--- src/rtl/micro_sequencer.sv ---
// ---------------------------------------------------------------------------
// micro_sequencer
// Walks a 16-word microroutine in an external control store. The routine
// base is {opcode, 4'h0}. Each word is fetched in two cycles (FETCH issues
// the read, DECODE consumes the returned word). The datapath may stall
// consumption in DECODE. A routine ends on a word with END (bit 0) set.
// Reaching the 16th word without END raises a sticky fault.
//
// Ports
//   clk        : system clock, rising edge
//   rst_n      : asynchronous active-low reset
//   start      : run request, sampled only while idle
//   opcode     : routine select (base address = {opcode, 4'h0})
//   stall      : datapath hold, blocks consumption of the current word
//   rom_en     : control store read enable (registered)
//   rom_addr   : control store read address (registered)
//   rom_data   : control store word, valid the cycle after the read edge
//   ctrl       : control field of the last consumed word (registered)
//   ctrl_valid : one-cycle pulse per consumed word
//   busy       : high whenever the sequencer is not idle
//   done       : one-cycle pulse when a routine ends on an END word
//   fault      : sticky, 16 words consumed without END; cleared on start
// ---------------------------------------------------------------------------
module micro_sequencer (
    input  logic        clk,
    input  logic        rst_n,
    input  logic        start,
    input  logic [3:0]  opcode,
    input  logic        stall,
    output logic        rom_en,
    output logic [7:0]  rom_addr,
    input  logic [15:0] rom_data,
    output logic [14:0] ctrl,
    output logic        ctrl_valid,
    output logic        busy,
    output logic        done,
    output logic        fault
);

    typedef enum logic [1:0] {
        S_IDLE   = 2'd0,
        S_FETCH  = 2'd1,
        S_DECODE = 2'd2
    } state_t;

    state_t      state_q;
    logic        rom_en_q;
    logic [7:0]  rom_addr_q;
    logic [14:0] ctrl_q;
    logic        ctrl_valid_q;
    logic        busy_q;
    logic        done_q;
    logic        fault_q;
    logic [3:0]  step_q;

    // Sequencer FSM with all outputs registered alongside the state.
    always_ff @(posedge clk or negedge rst_n) begin
        if (!rst_n) begin
            state_q      <= S_IDLE;
            rom_en_q     <= 1'b0;
            rom_addr_q   <= 8'h00;
            ctrl_q       <= 15'h0000;
            ctrl_valid_q <= 1'b0;
            busy_q       <= 1'b0;
            done_q       <= 1'b0;
            fault_q      <= 1'b0;
            step_q       <= 4'h0;
        end else begin
            // Pulse outputs drop unless a word is consumed this cycle.
            ctrl_valid_q <= 1'b0;
            done_q       <= 1'b0;
            case (state_q)
                S_IDLE: begin
                    if (start) begin
                        rom_addr_q <= {opcode, 4'h0};
                        rom_en_q   <= 1'b1;
                        step_q     <= 4'h0;
                        fault_q    <= 1'b0;
                        busy_q     <= 1'b1;
                        state_q    <= S_FETCH;
                    end else begin
                        rom_en_q   <= 1'b0;
                        busy_q     <= 1'b0;
                    end
                end
                S_FETCH: begin
                    // The store samples the read on this edge.
                    rom_en_q <= 1'b0;
                    busy_q   <= 1'b1;
                    state_q  <= S_DECODE;
                end
                S_DECODE: begin
                    if (stall) begin
                        // Hold address and step; the store keeps rom_data stable.
                        rom_en_q <= 1'b0;
                        busy_q   <= 1'b1;
                    end else begin
                        ctrl_q       <= rom_data[15:1];
                        ctrl_valid_q <= 1'b1;
                        if (rom_data[0]) begin
                            // END has priority, so END on the 16th word is a clean finish.
                            done_q   <= 1'b1;
                            rom_en_q <= 1'b0;
                            busy_q   <= 1'b0;
                            state_q  <= S_IDLE;
                        end else if (step_q == 4'hF) begin
                            fault_q  <= 1'b1;
                            rom_en_q <= 1'b0;
                            busy_q   <= 1'b0;
                            state_q  <= S_IDLE;
                        end else begin
                            // Only the low nibble advances so the routine never leaves its block.
                            rom_addr_q <= {rom_addr_q[7:4], rom_addr_q[3:0] + 4'h1};
                            step_q     <= step_q + 4'h1;
                            rom_en_q   <= 1'b1;
                            busy_q     <= 1'b1;
                            state_q    <= S_FETCH;
                        end
                    end
                end
                default: begin
                    rom_en_q <= 1'b0;
                    busy_q   <= 1'b0;
                    state_q  <= S_IDLE;
                end
            endcase
        end
    end

    assign rom_en     = rom_en_q;
    assign rom_addr   = rom_addr_q;
    assign ctrl       = ctrl_q;
    assign ctrl_valid = ctrl_valid_q;
    assign busy       = busy_q;
    assign done       = done_q;
    assign fault      = fault_q;

endmodule

--- config.mk ---
export PLATFORM = asap7
export DESIGN_NAME = micro_sequencer
export DESIGN_NICKNAME = d
export VERILOG_FILES = /design/src/rtl/micro_sequencer.sv
export SDC_FILE = /design/constraint.sdc
export NUM_CORES = 1
export LEC_CHECK = 0
export ABC_CLOCK_PERIOD_IN_PS = 350
export BUFFER_PORTS_ARGS = -buffer_cell BUFx3_ASAP7_75t_R
export CORE_UTILIZATION = 30
export CORNER = BC
export CTS_CLUSTER_SIZE = 24
export DETAILED_ROUTE_END_ITERATION = 10
export PLACE_DENSITY = 0.55
export SYNTH_ARGS = -nofsm -noshare
export SYNTH_HDL_FRONTEND = slang
export SYNTH_SLANG_ARGS = --single-unit
--- constraint.sdc ---
# times in ps, capacitances in fF
create_clock -name clk -period 350 [get_ports clk]
set_input_delay 35 -clock clk [delete_from_list [all_inputs] [get_ports clk]]
set_output_delay 35 -clock clk [all_outputs]
set_load 2 [all_outputs]
==> results.yml, run 1 <==
logic_synthesis:
  synth_area_um2: 22.6
  postSynthAreaPerCell_um2: 0.147
  synth_adder_area_share_pct: 0
  ys_types: 23
  yosysTopAreaCellShare_pct: 57.1
  synth_most_common_cell: "DFFASRHQNx1"
  synth_comb_area_leader: "compound AO/OA/AOI/OAI gates"
  synth_xor_area_share_pct: 0
  ys.flop_type: "DFFASRHQNx1"
  yosysSeqAreaShare_pct: 57.1
  ys_ff_latch: 34
  yosys.area_share.simple_pct: 16.6
  synthTopCellsByArea: "DFFASRHQNx1, AO21x1, INVx1"
  synth_compound_area_share_pct: 16.8
  yosys_warnings: 1
  synthArstFlopShare_pct: 100
  yosysTopAreaCell: "DFFASRHQNx1"
  synthCells: 153
  ys_top_cells_by_count: "DFFASRHQNx1, INVx1, AO21x1"
cells_and_area:
  multiInputGateArea_um2: 7.54
  regArea_um2: 12.9
  fin_cells: 301
  drive_above_1_share_pct: 33.5
  nets: 262
  postLayoutCellArea_um2: 30.5
  num-fill-cells: 398
  diodes: 0
  area_growth_pct: 35.4
route:
  vias_per_cell: 5.09
  drc: 0
  finalWirelength_um: 419
  routedWlPerCell_um: 1.39
  final_antenna_net_count: 0
  dr.pass1.iters: 2
  num_vias: 1532
  drt-initial-drc-count: 100
clock_network:
  cts_resized: 0
  clk_latency_ps: 38
  htreeDepth: 2
  root_buffer: "BUFx2"
  postCtsSetupRepairBufs: 0
  clk_path_buf_depth: 2
  cts_sinks: 34
  hold_buffers: 0
  numCtsBuffers: 5
  tritoncts: "built"
  clk_pin_slew_ps: 25
timing:
  fin_skew_ps: 3.66
  hold_violations: 0
  clock.fmax_ghz: 4.83
  slew_viol_final: 0
  max_slew_margin_pct: 73.1
  fin_tns_setup_ps: 0
  timing.final.crit_share_pct: 59.2
  rsz0062_at_grt: "no"
  setup_slack_ps: 143
  worst_slew_pin_slew_ps: 86.2
  finalSetupViolations: 0
  fin_crit_ps: 207
placed_design:
  place_congestion: 0.511
  dpl-instance-area_um2: 29.7
  hpwl_um: 312
  dp.cells: 293
  port_buffers: 51
  pre_cts_ws_ps: 148
min_path:
  hold_class: "in2async"
floorplan:
  ios: 52
  rows: 31
  die_w_um: 10.7
  initial_core_util_pct: 31.2
  die_h_um: 10.7
  core_area_um2: 72.3
  die-area_um2: 114
power_and_ir_drop:
  ir_drop_mv: 3.07
  pwr-share-seq_pct: 37.8
  p_leak_nw: 13.5
  power.internal_uw: 427
  p_per_area_mw_per_mm2: 21500
  p_total_uw: 658
  p_comb_share_pct: 46.5
  power.switching_uw: 231
  netSwitchingFraction_pct: 35.1
  clockPowerShare_pct: 15.7
worst_setup_path:
  startpoint_type: "register"
  end_kind: "register"
  crit_fanout: 24
  crit_type: "reg2reg"
  r2r_cells: 3
  arrival_ps: 231
  required_ps: 374
global_routing:
  grt_pass1_wl_um: 704
  grt_max_degree: 35
  grt_pass1_vias: 1530
  overflow: 0
  track_usage_pct: 4.86
run_status:
  status: "completed"
job:
  maxCapViolations: 0
power groups by stage:
stage | Clock, mW | Sequential (mW) | Combinational, mW
after global routing | 0.110 | 0.252 | 0.322
final | 0.104 | 0.248 | 0.306
after global placement | 0 | 0.253 | 0.308
after detailed placement | 0 | 0.254 | 0.308
after CTS | 0.104 | 0.249 | 0.309
after floorplan | 0 | 0.250 | 0.215
final timing paths:
path	startpoint	end	slack, ps
setup / recovery	state_q[1]$_DFFE_PN0P_	ctrl[3]$_DFFE_PN0P_	143
max in group asynchronous	rst_n	rom_addr[7]$_DFFE_PN0P_	327
setup reg to reg	state_q[1]$_DFFE_PN0P_	ctrl[3]$_DFFE_PN0P_	143
hold reg to reg	step_q[3]$_DFFE_PN0P_	step_q[3]$_DFFE_PN0P_	40
min in group clk	opcode[1]	rom_addr[5]$_DFFE_PN0P_	7
hold / removal	rst_n	ctrl[1]$_DFFE_PN0P_	3
placed cells by master, fill, tap and decap left out:
| cell | netlist | layout |
|---|---|---|
| TIEHIx1 | 1 | 34 |
| NAND3x1 | 1 | 1 |
| BUFx8 | 0 | 1 |
| OAI21x1 | 3 | 3 |
| AND3x1 | 3 | 3 |
| OR3x2 | 1 | 1 |
| BUFx3 | 2 | 51 |
| OA21x2 | 1 | 1 |
| NOR2x1 | 5 | 5 |
| AOI22x1 | 3 | 3 |
| AND2x2 | 16 | 16 |
| NAND2x1 | 2 | 2 |
| OR2x2 | 1 | 1 |
| AO21x2 | 1 | 1 |
| INVx1 | 33 | 33 |
| DFFASRHQNx1 | 34 | 34 |
| OR4x1 | 5 | 5 |
| OR3x1 | 7 | 7 |
| AOI21x1 | 9 | 9 |
| BUFx2 | 2 | 6 |
| AO21x1 | 20 | 20 |
| BUFx12 | 0 | 1 |
| INVx2 | 1 | 1 |
registers in the layout (all words and copies together), names as in the netlist:
| signal | count |
|---|---|
| rom_addr | 8 |
| step_q | 4 |
| ctrl | 15 |
| rom_en | 1 |
| state_q | 2 |
| fault | 1 |
| busy | 1 |
| done | 1 |
| ctrl_valid | 1 |
critical path, cell delays in order (launching register included):
cell         delay [ps]
DFFASRHQNx1          58
OR3x2                53
INVx1                53
AO21x1               23
final cells by class:
class,count,area share (%)
Clock buffer,8,2.77
Inverter,34,4.92
Tie cell,34,4.87
Timing Repair Buffer,51,14.6
Tap cell,62,5.92
Sequential cell,34,42.2
Multi-Input combinational cell,78,24.7
kinds of logic after synthesis:
logic type | count (synthesis)
and+or+nand+nor | 41
buffers and inverters | 40
AOI/OAI and AO/OA | 37
DFF | 34
other | 1
routing by layer:
layer	wire length [um]	global-route usage (%)
M4	44	2.63
M6	0	0
M2	170	10.6
M5	23	1.80
M7	0	0
M3	180	8.97
metrics by stage:
step	utilization [%]	hold WS (ps)
floorplan	-	18.1
global placement	41.0	39.7
detailed placement	41.0	39.7
CTS	42.2	3.56
global route	42.2	1.36
finish	42.2	2.95
(Power assumes the default switching activity.)
==> run 2: changes to the inputs <==
- ABC_CLOCK_PERIOD_IN_PS: 350 -> 180
- PLACE_DENSITY: 0.55 -> 0.57
- clock period: 350 -> 180 ps (I/O delays scaled with it)
==> results.yml, run 2 (synthesized netlist as in run 1, its figures left out) <==
clock_network:
  root_buffer: "BUFx2"
  postCtsSetupRepairBufs: 0
  clk_latency_ps: 37
  clk_path_buf_depth: 2
  cts_sinks: 34
  numCtsBuffers: 5
  clk_pin_slew_ps: 23
  htreeDepth: 2
  tritoncts: "built"
floorplan:
  core_area_um2: 72.3
  ios: 52
  rows: 31
  die_h_um: 10.7
  die-area_um2: 114
  die_w_um: 10.7
  initial_core_util_pct: 31.2
placed_design:
  hpwl_um: 324
  port_buffers: 51
  dpl-instance-area_um2: 30.1
  place_congestion: 0.499
power_and_ir_drop:
  ir_drop_mv: 5.94
  p_leak_nw: 15.3
  pwr-share-seq_pct: 36.6
  clockPowerShare_pct: 15.5
  power.switching_uw: 453
  netSwitchingFraction_pct: 34.6
  power.internal_uw: 855
  p_per_area_mw_per_mm2: 39800
  p_comb_share_pct: 47.9
cells_and_area:
  drive_above_1_share_pct: 40.9
  nets: 292
  postLayoutCellArea_um2: 32.8
  final_cell_mix: "BUFx3, DFFASRHQNx1, TIEHIx1"
  diodes: 0
  area_growth_pct: 45.6
  largest_reg_flops: 15
  final_common_cell: "BUFx3"
global_routing:
  grt_pass1_vias: 1697
  use_m2_pct: 9.79
  grt_pass1_wl_um: 729
  gr-usage-m4_pct: 2.88
  grt_max_degree: 34
  track_usage_pct: 5.05
  overflow: 0
  grt.busiest_layer: "M3"
  grt_use_m3_pct: 10.2
worst_setup_path:
  cp_slowest_stage_delay_ps: 53
  arrival_ps: 196
  crit_fanout: 16
  crit_type: "reg2reg"
  end_kind: "register"
  crit_slowest_cell: "DFFASRHQNx1"
  path_cells: "INVx2, OR3x2, INVx1, BUFx3, AO21x1"
  startpoint_type: "register"
  required_ps: 204
run_status:
  status: "completed"
route:
  final_antenna_net_count: 0
  dr.pass1.iters: 4
  routedWlPerCell_um: 1.33
  drc: 0
  vias_per_cell: 5.03
  drt-initial-drc-count: 16
  routed-wl-m4_um: 48
  dr_wl_m3_um: 208
  finalWirelength_um: 440
  num_vias: 1665
  m2Wirelength_um: 163
timing:
  clock.fmax_ghz: 5.83
  slew_viol_final: 0
  max_slew_margin_pct: 75.3
  timing.final.crit_share_pct: 95.3
  rsz0062_at_grt: "no"
  fin_skew_ps: 2.48
  finalSetupViolations: 0
  fin_tns_setup_ps: 0
  hold_violations: 0
  fin_crit_ps: 172
  worst_slew_pin_slew_ps: 79.1
job:
  maxCapViolations: 0
min_path:
  hold_class: "in2reg"
[run 2: final timing paths]
kind / start / end / slack [ps] / cells past startpoint
max: state_q[0]$_DFFE_PN0P_ / ctrl[8]$_DFFE_PN0P_ / 8 / 5
min: rom_data[1] / ctrl[0]$_DFFE_PN0P_ / 2 / 3
max reg2reg: state_q[0]$_DFFE_PN0P_ / ctrl[8]$_DFFE_PN0P_ / 8 / 5
min reg2reg: fault$_DFFE_PN0P_ / fault$_DFFE_PN0P_ / 40 / 1
max in group asynchronous: rst_n / rom_addr[4]$_DFFE_PN0P_ / 128 / 4
min in group asynchronous: rst_n / rom_en$_DFF_PN0_ / 10 / 3
[run 2: timing repair]
item                                    4_1_cts  5_1_grt
resized for setup                             0        0
endpoints found under the setup margin        0        1
hold buffers                                 23        2
endpoints found under the hold margin        57        2
[run 2: through the flow]
stage                     power, mW  worst slack, ps  hold WS [ps]  instances  util, %
final                          1.31             8.38          2.37        331     45.4
after global routing           1.36            0.187         0.202        331     45.4
after CTS                      1.32             6.52          1.03        329     45.2
after detailed placement       1.11             11.5          29.3        298     41.7
after global placement         1.10             14.1          29.9        298     41.7
after floorplan               0.906             20.3          1.10        186        -
[run 2: routing by layer]
metal / vias up / share of wire [%]
M1: 675 / -
M2: 878 / 37
M3: 85 / 47
M4: 27 / 11
M5: 0 / 4.5
M6: 0 / 0
M7: - / 0
[run 2: layout make-up]
| type | instances | area, um2 |
|---|---|---|
| clock buffer | 8 | 0.889 |
| multi-input combinational | 78 | 7.54 |
| tie | 34 | 1.49 |
| inverter | 34 | 1.50 |
| fill | 412 | 39.5 |
| tap | 62 | 1.81 |
| timing repair buffer | 81 | 6.72 |
| sequential | 34 | 12.9 |
[run 2: power by group through the flow]
stage / Clock, mW / Sequential, mW / Combinational [mW]
floorplan: 0 / 0.487 / 0.419
global placement: 0 / 0.486 / 0.618
detailed placement: 0 / 0.488 / 0.618
CTS: 0.209 / 0.479 / 0.632
global route: 0.214 / 0.486 / 0.659
finish: 0.203 / 0.479 / 0.626
[run 2: worst max-delay path, delay by kind of cell (launching register included)]
kind | cells | cell delay [ps]
AND/OR/NAND/NOR | 1 | 39
flip-flops | 1 | 53
buffers and inverters | 3 | 45
AO/OA/AOI/OAI | 1 | 18
==> run 3: changes to the inputs <==
- ABC_CLOCK_PERIOD_IN_PS: 180 -> 210
- PLACE_DENSITY: 0.57 -> 0.55
- clock period: 180 -> 210 ps (I/O delays scaled with it)
==> results.yml, run 3 (synthesized netlist as in run 1, its figures left out) <==
run_status:
  status: "complete, but fails checks"
  violations: "negative hold slack"
worst_setup_path:
  crit_fanout: 7
  crit_slowest_cell: "DFFASRHQNx1"
  arrival_ps: 200
  path_cells: "OR4x1, INVx1, AOI21x1, AOI22x1"
  end_kind: "register"
  crit_type: "reg2reg"
  r2r_cells: 4
  reg2reg_slack_ps: 35
  critPathLaunch: "step_q[0]$_DFFE_PN0P_"
  required_ps: 236
  r2r_end: "step_q[2]$_DFFE_PN0P_"
  cp_top_family: "flip-flops"
  cp_slowest_stage_delay_ps: 56
  crit_buf_inv: 1
  r2r_start: "step_q[0]$_DFFE_PN0P_"
  startpoint_type: "register"
floorplan:
  die_w_um: 10.7
  core_area_um2: 72.3
  rows: 31
  initial_core_util_pct: 31.2
  ios: 52
  die_h_um: 10.7
  die-area_um2: 114
timing:
  fin_tns_setup_ps: 0
  timing.final.crit_share_pct: 83.1
  slew_viol_final: 0
  finalSetupViolations: 0
  max_slew_margin_pct: 73.1
  worst_slew_pin_slew_ps: 86.0
  hold_ws_ps: -1.92
  hold_violations: 3
  fin_skew_ps: 3.14
  setup_slack_ps: 35.4
  fin_crit_ps: 175
  rsz0062_at_grt: "no"
  clock.fmax_ghz: 5.73
route:
  drc: 0
  routedWlPerCell_um: 1.35
  dr.pass1.iters: 2
  final_antenna_net_count: 0
  drt-initial-drc-count: 38
  finalWirelength_um: 437
  num_vias: 1659
  vias_per_cell: 5.14
placed_design:
  place_congestion: 0.500
  pre_cts_ws_ps: 39.1
  port_buffers: 51
  hpwl_um: 313
cells_and_area:
  final_cell_mix: "BUFx3, DFFASRHQNx1, TIEHIx1"
  nets: 284
  num-fill-cells: 403
  final_common_cell: "BUFx3"
  diodes: 0
  area_growth_pct: 42.6
  drive_above_1_share_pct: 39.1
  largest_reg_flops: 15
clock_network:
  clk_pin_slew_ps: 23
  root_buffer: "BUFx2"
  cts_sinks: 34
  htreeDepth: 2
  clk_latency_ps: 37
  numCtsBuffers: 5
  cts_resized: 0
  tritoncts: "built"
  clk_path_buf_depth: 2
power_and_ir_drop:
  p_per_area_mw_per_mm2: 34500
  clockPowerShare_pct: 15.4
  ir_drop_mv: 4.61
  p_leak_nw: 14.6
  netSwitchingFraction_pct: 34.9
  power.switching_uw: 387
  power.internal_uw: 721
  pwr-share-seq_pct: 37.5
  p_comb_share_pct: 47.1
global_routing:
  grt_pass1_vias: 1667
  grt_max_degree: 35
  grt_pass1_wl_um: 744
  overflow: 0
  use_m2_pct: 11.0
  track_usage_pct: 5.11
  grt.busiest_layer: "M2"
  gr-usage-m4_pct: 2.81
  grt_use_m3_pct: 9.66
job:
  maxCapViolations: 0
min_path:
  hold_class: "in2async"
## run 3: cell types whose count changed in the layout (fill, tap and decap cells not counted), sizes merged
cell  before  now
BUF       89   81
## run 3: worst max-delay path by stage
| stage | cells past startpoint | slack [ps] | to |
|---|---|---|---|
| floorplan | 4 | 50 | rom_addr[0]$_DFFE_PN0P_ |
| global placement | 4 | 41 | rom_addr[1]$_DFFE_PN0P_ |
| detailed placement | 4 | 39 | rom_addr[1]$_DFFE_PN0P_ |
| CTS | 4 | 37 | rom_addr[1]$_DFFE_PN0P_ |
| global route | 4 | 31 | rom_addr[1]$_DFFE_PN0P_ |
| finish | 4 | 35 | step_q[2]$_DFFE_PN0P_ |
## run 3: per-stage QoR
step | power (mW) | hold slack, ps | cell area (um2) | cells | util [%]
2_1_floorplan | 0.776 | 4.10 | 24.0 | 186 | -
6_report | 1.11 | -1.92 | 32.2 | 323 | 44.5
5_1_grt | 1.16 | 1.07 | 32.2 | 323 | 44.5
3_3_place_gp | 0.942 | 32.4 | 29.9 | 295 | 41.3
4_1_cts | 1.12 | 1.49 | 32.2 | 323 | 44.5
3_5_place_dp | 0.943 | 32.4 | 29.9 | 295 | 41.3
## run 3: timing repair
action / CTS / global route
hold buffers: 20 / 0
endpoints found under the hold margin: 53 / 0
setup buffers: 0 / 0
## run 3: final cells by class
cell class	count	area, um2	share of cell area (%)
clock buffers	8	0.846	2.63
inverters	34	1.50	4.67
multi-input cells	78	7.54	23.4
flip-flops and latches	34	12.9	40.1
well taps	62	1.81	5.62
tie cells	34	1.49	4.62
repair buffers	73	6.09	18.9
## run 3: metal layers
layer	vias to the layer above	routed length [um]
M6	0	0
M2	880	172
M4	28	48
M7	-	0
M1	659	-
M3	92	195
M5	0	21
## run 3: power groups by stage
stage / Sequential [mW] / Clock (mW) / Combinational (mW)
3_5_place_dp: 0.424 / 0 / 0.520
2_1_floorplan: 0.417 / 0 / 0.359
5_1_grt: 0.423 / 0.180 / 0.552
6_report: 0.416 / 0.171 / 0.522
3_3_place_gp: 0.423 / 0 / 0.519
4_1_cts: 0.417 / 0.175 / 0.530
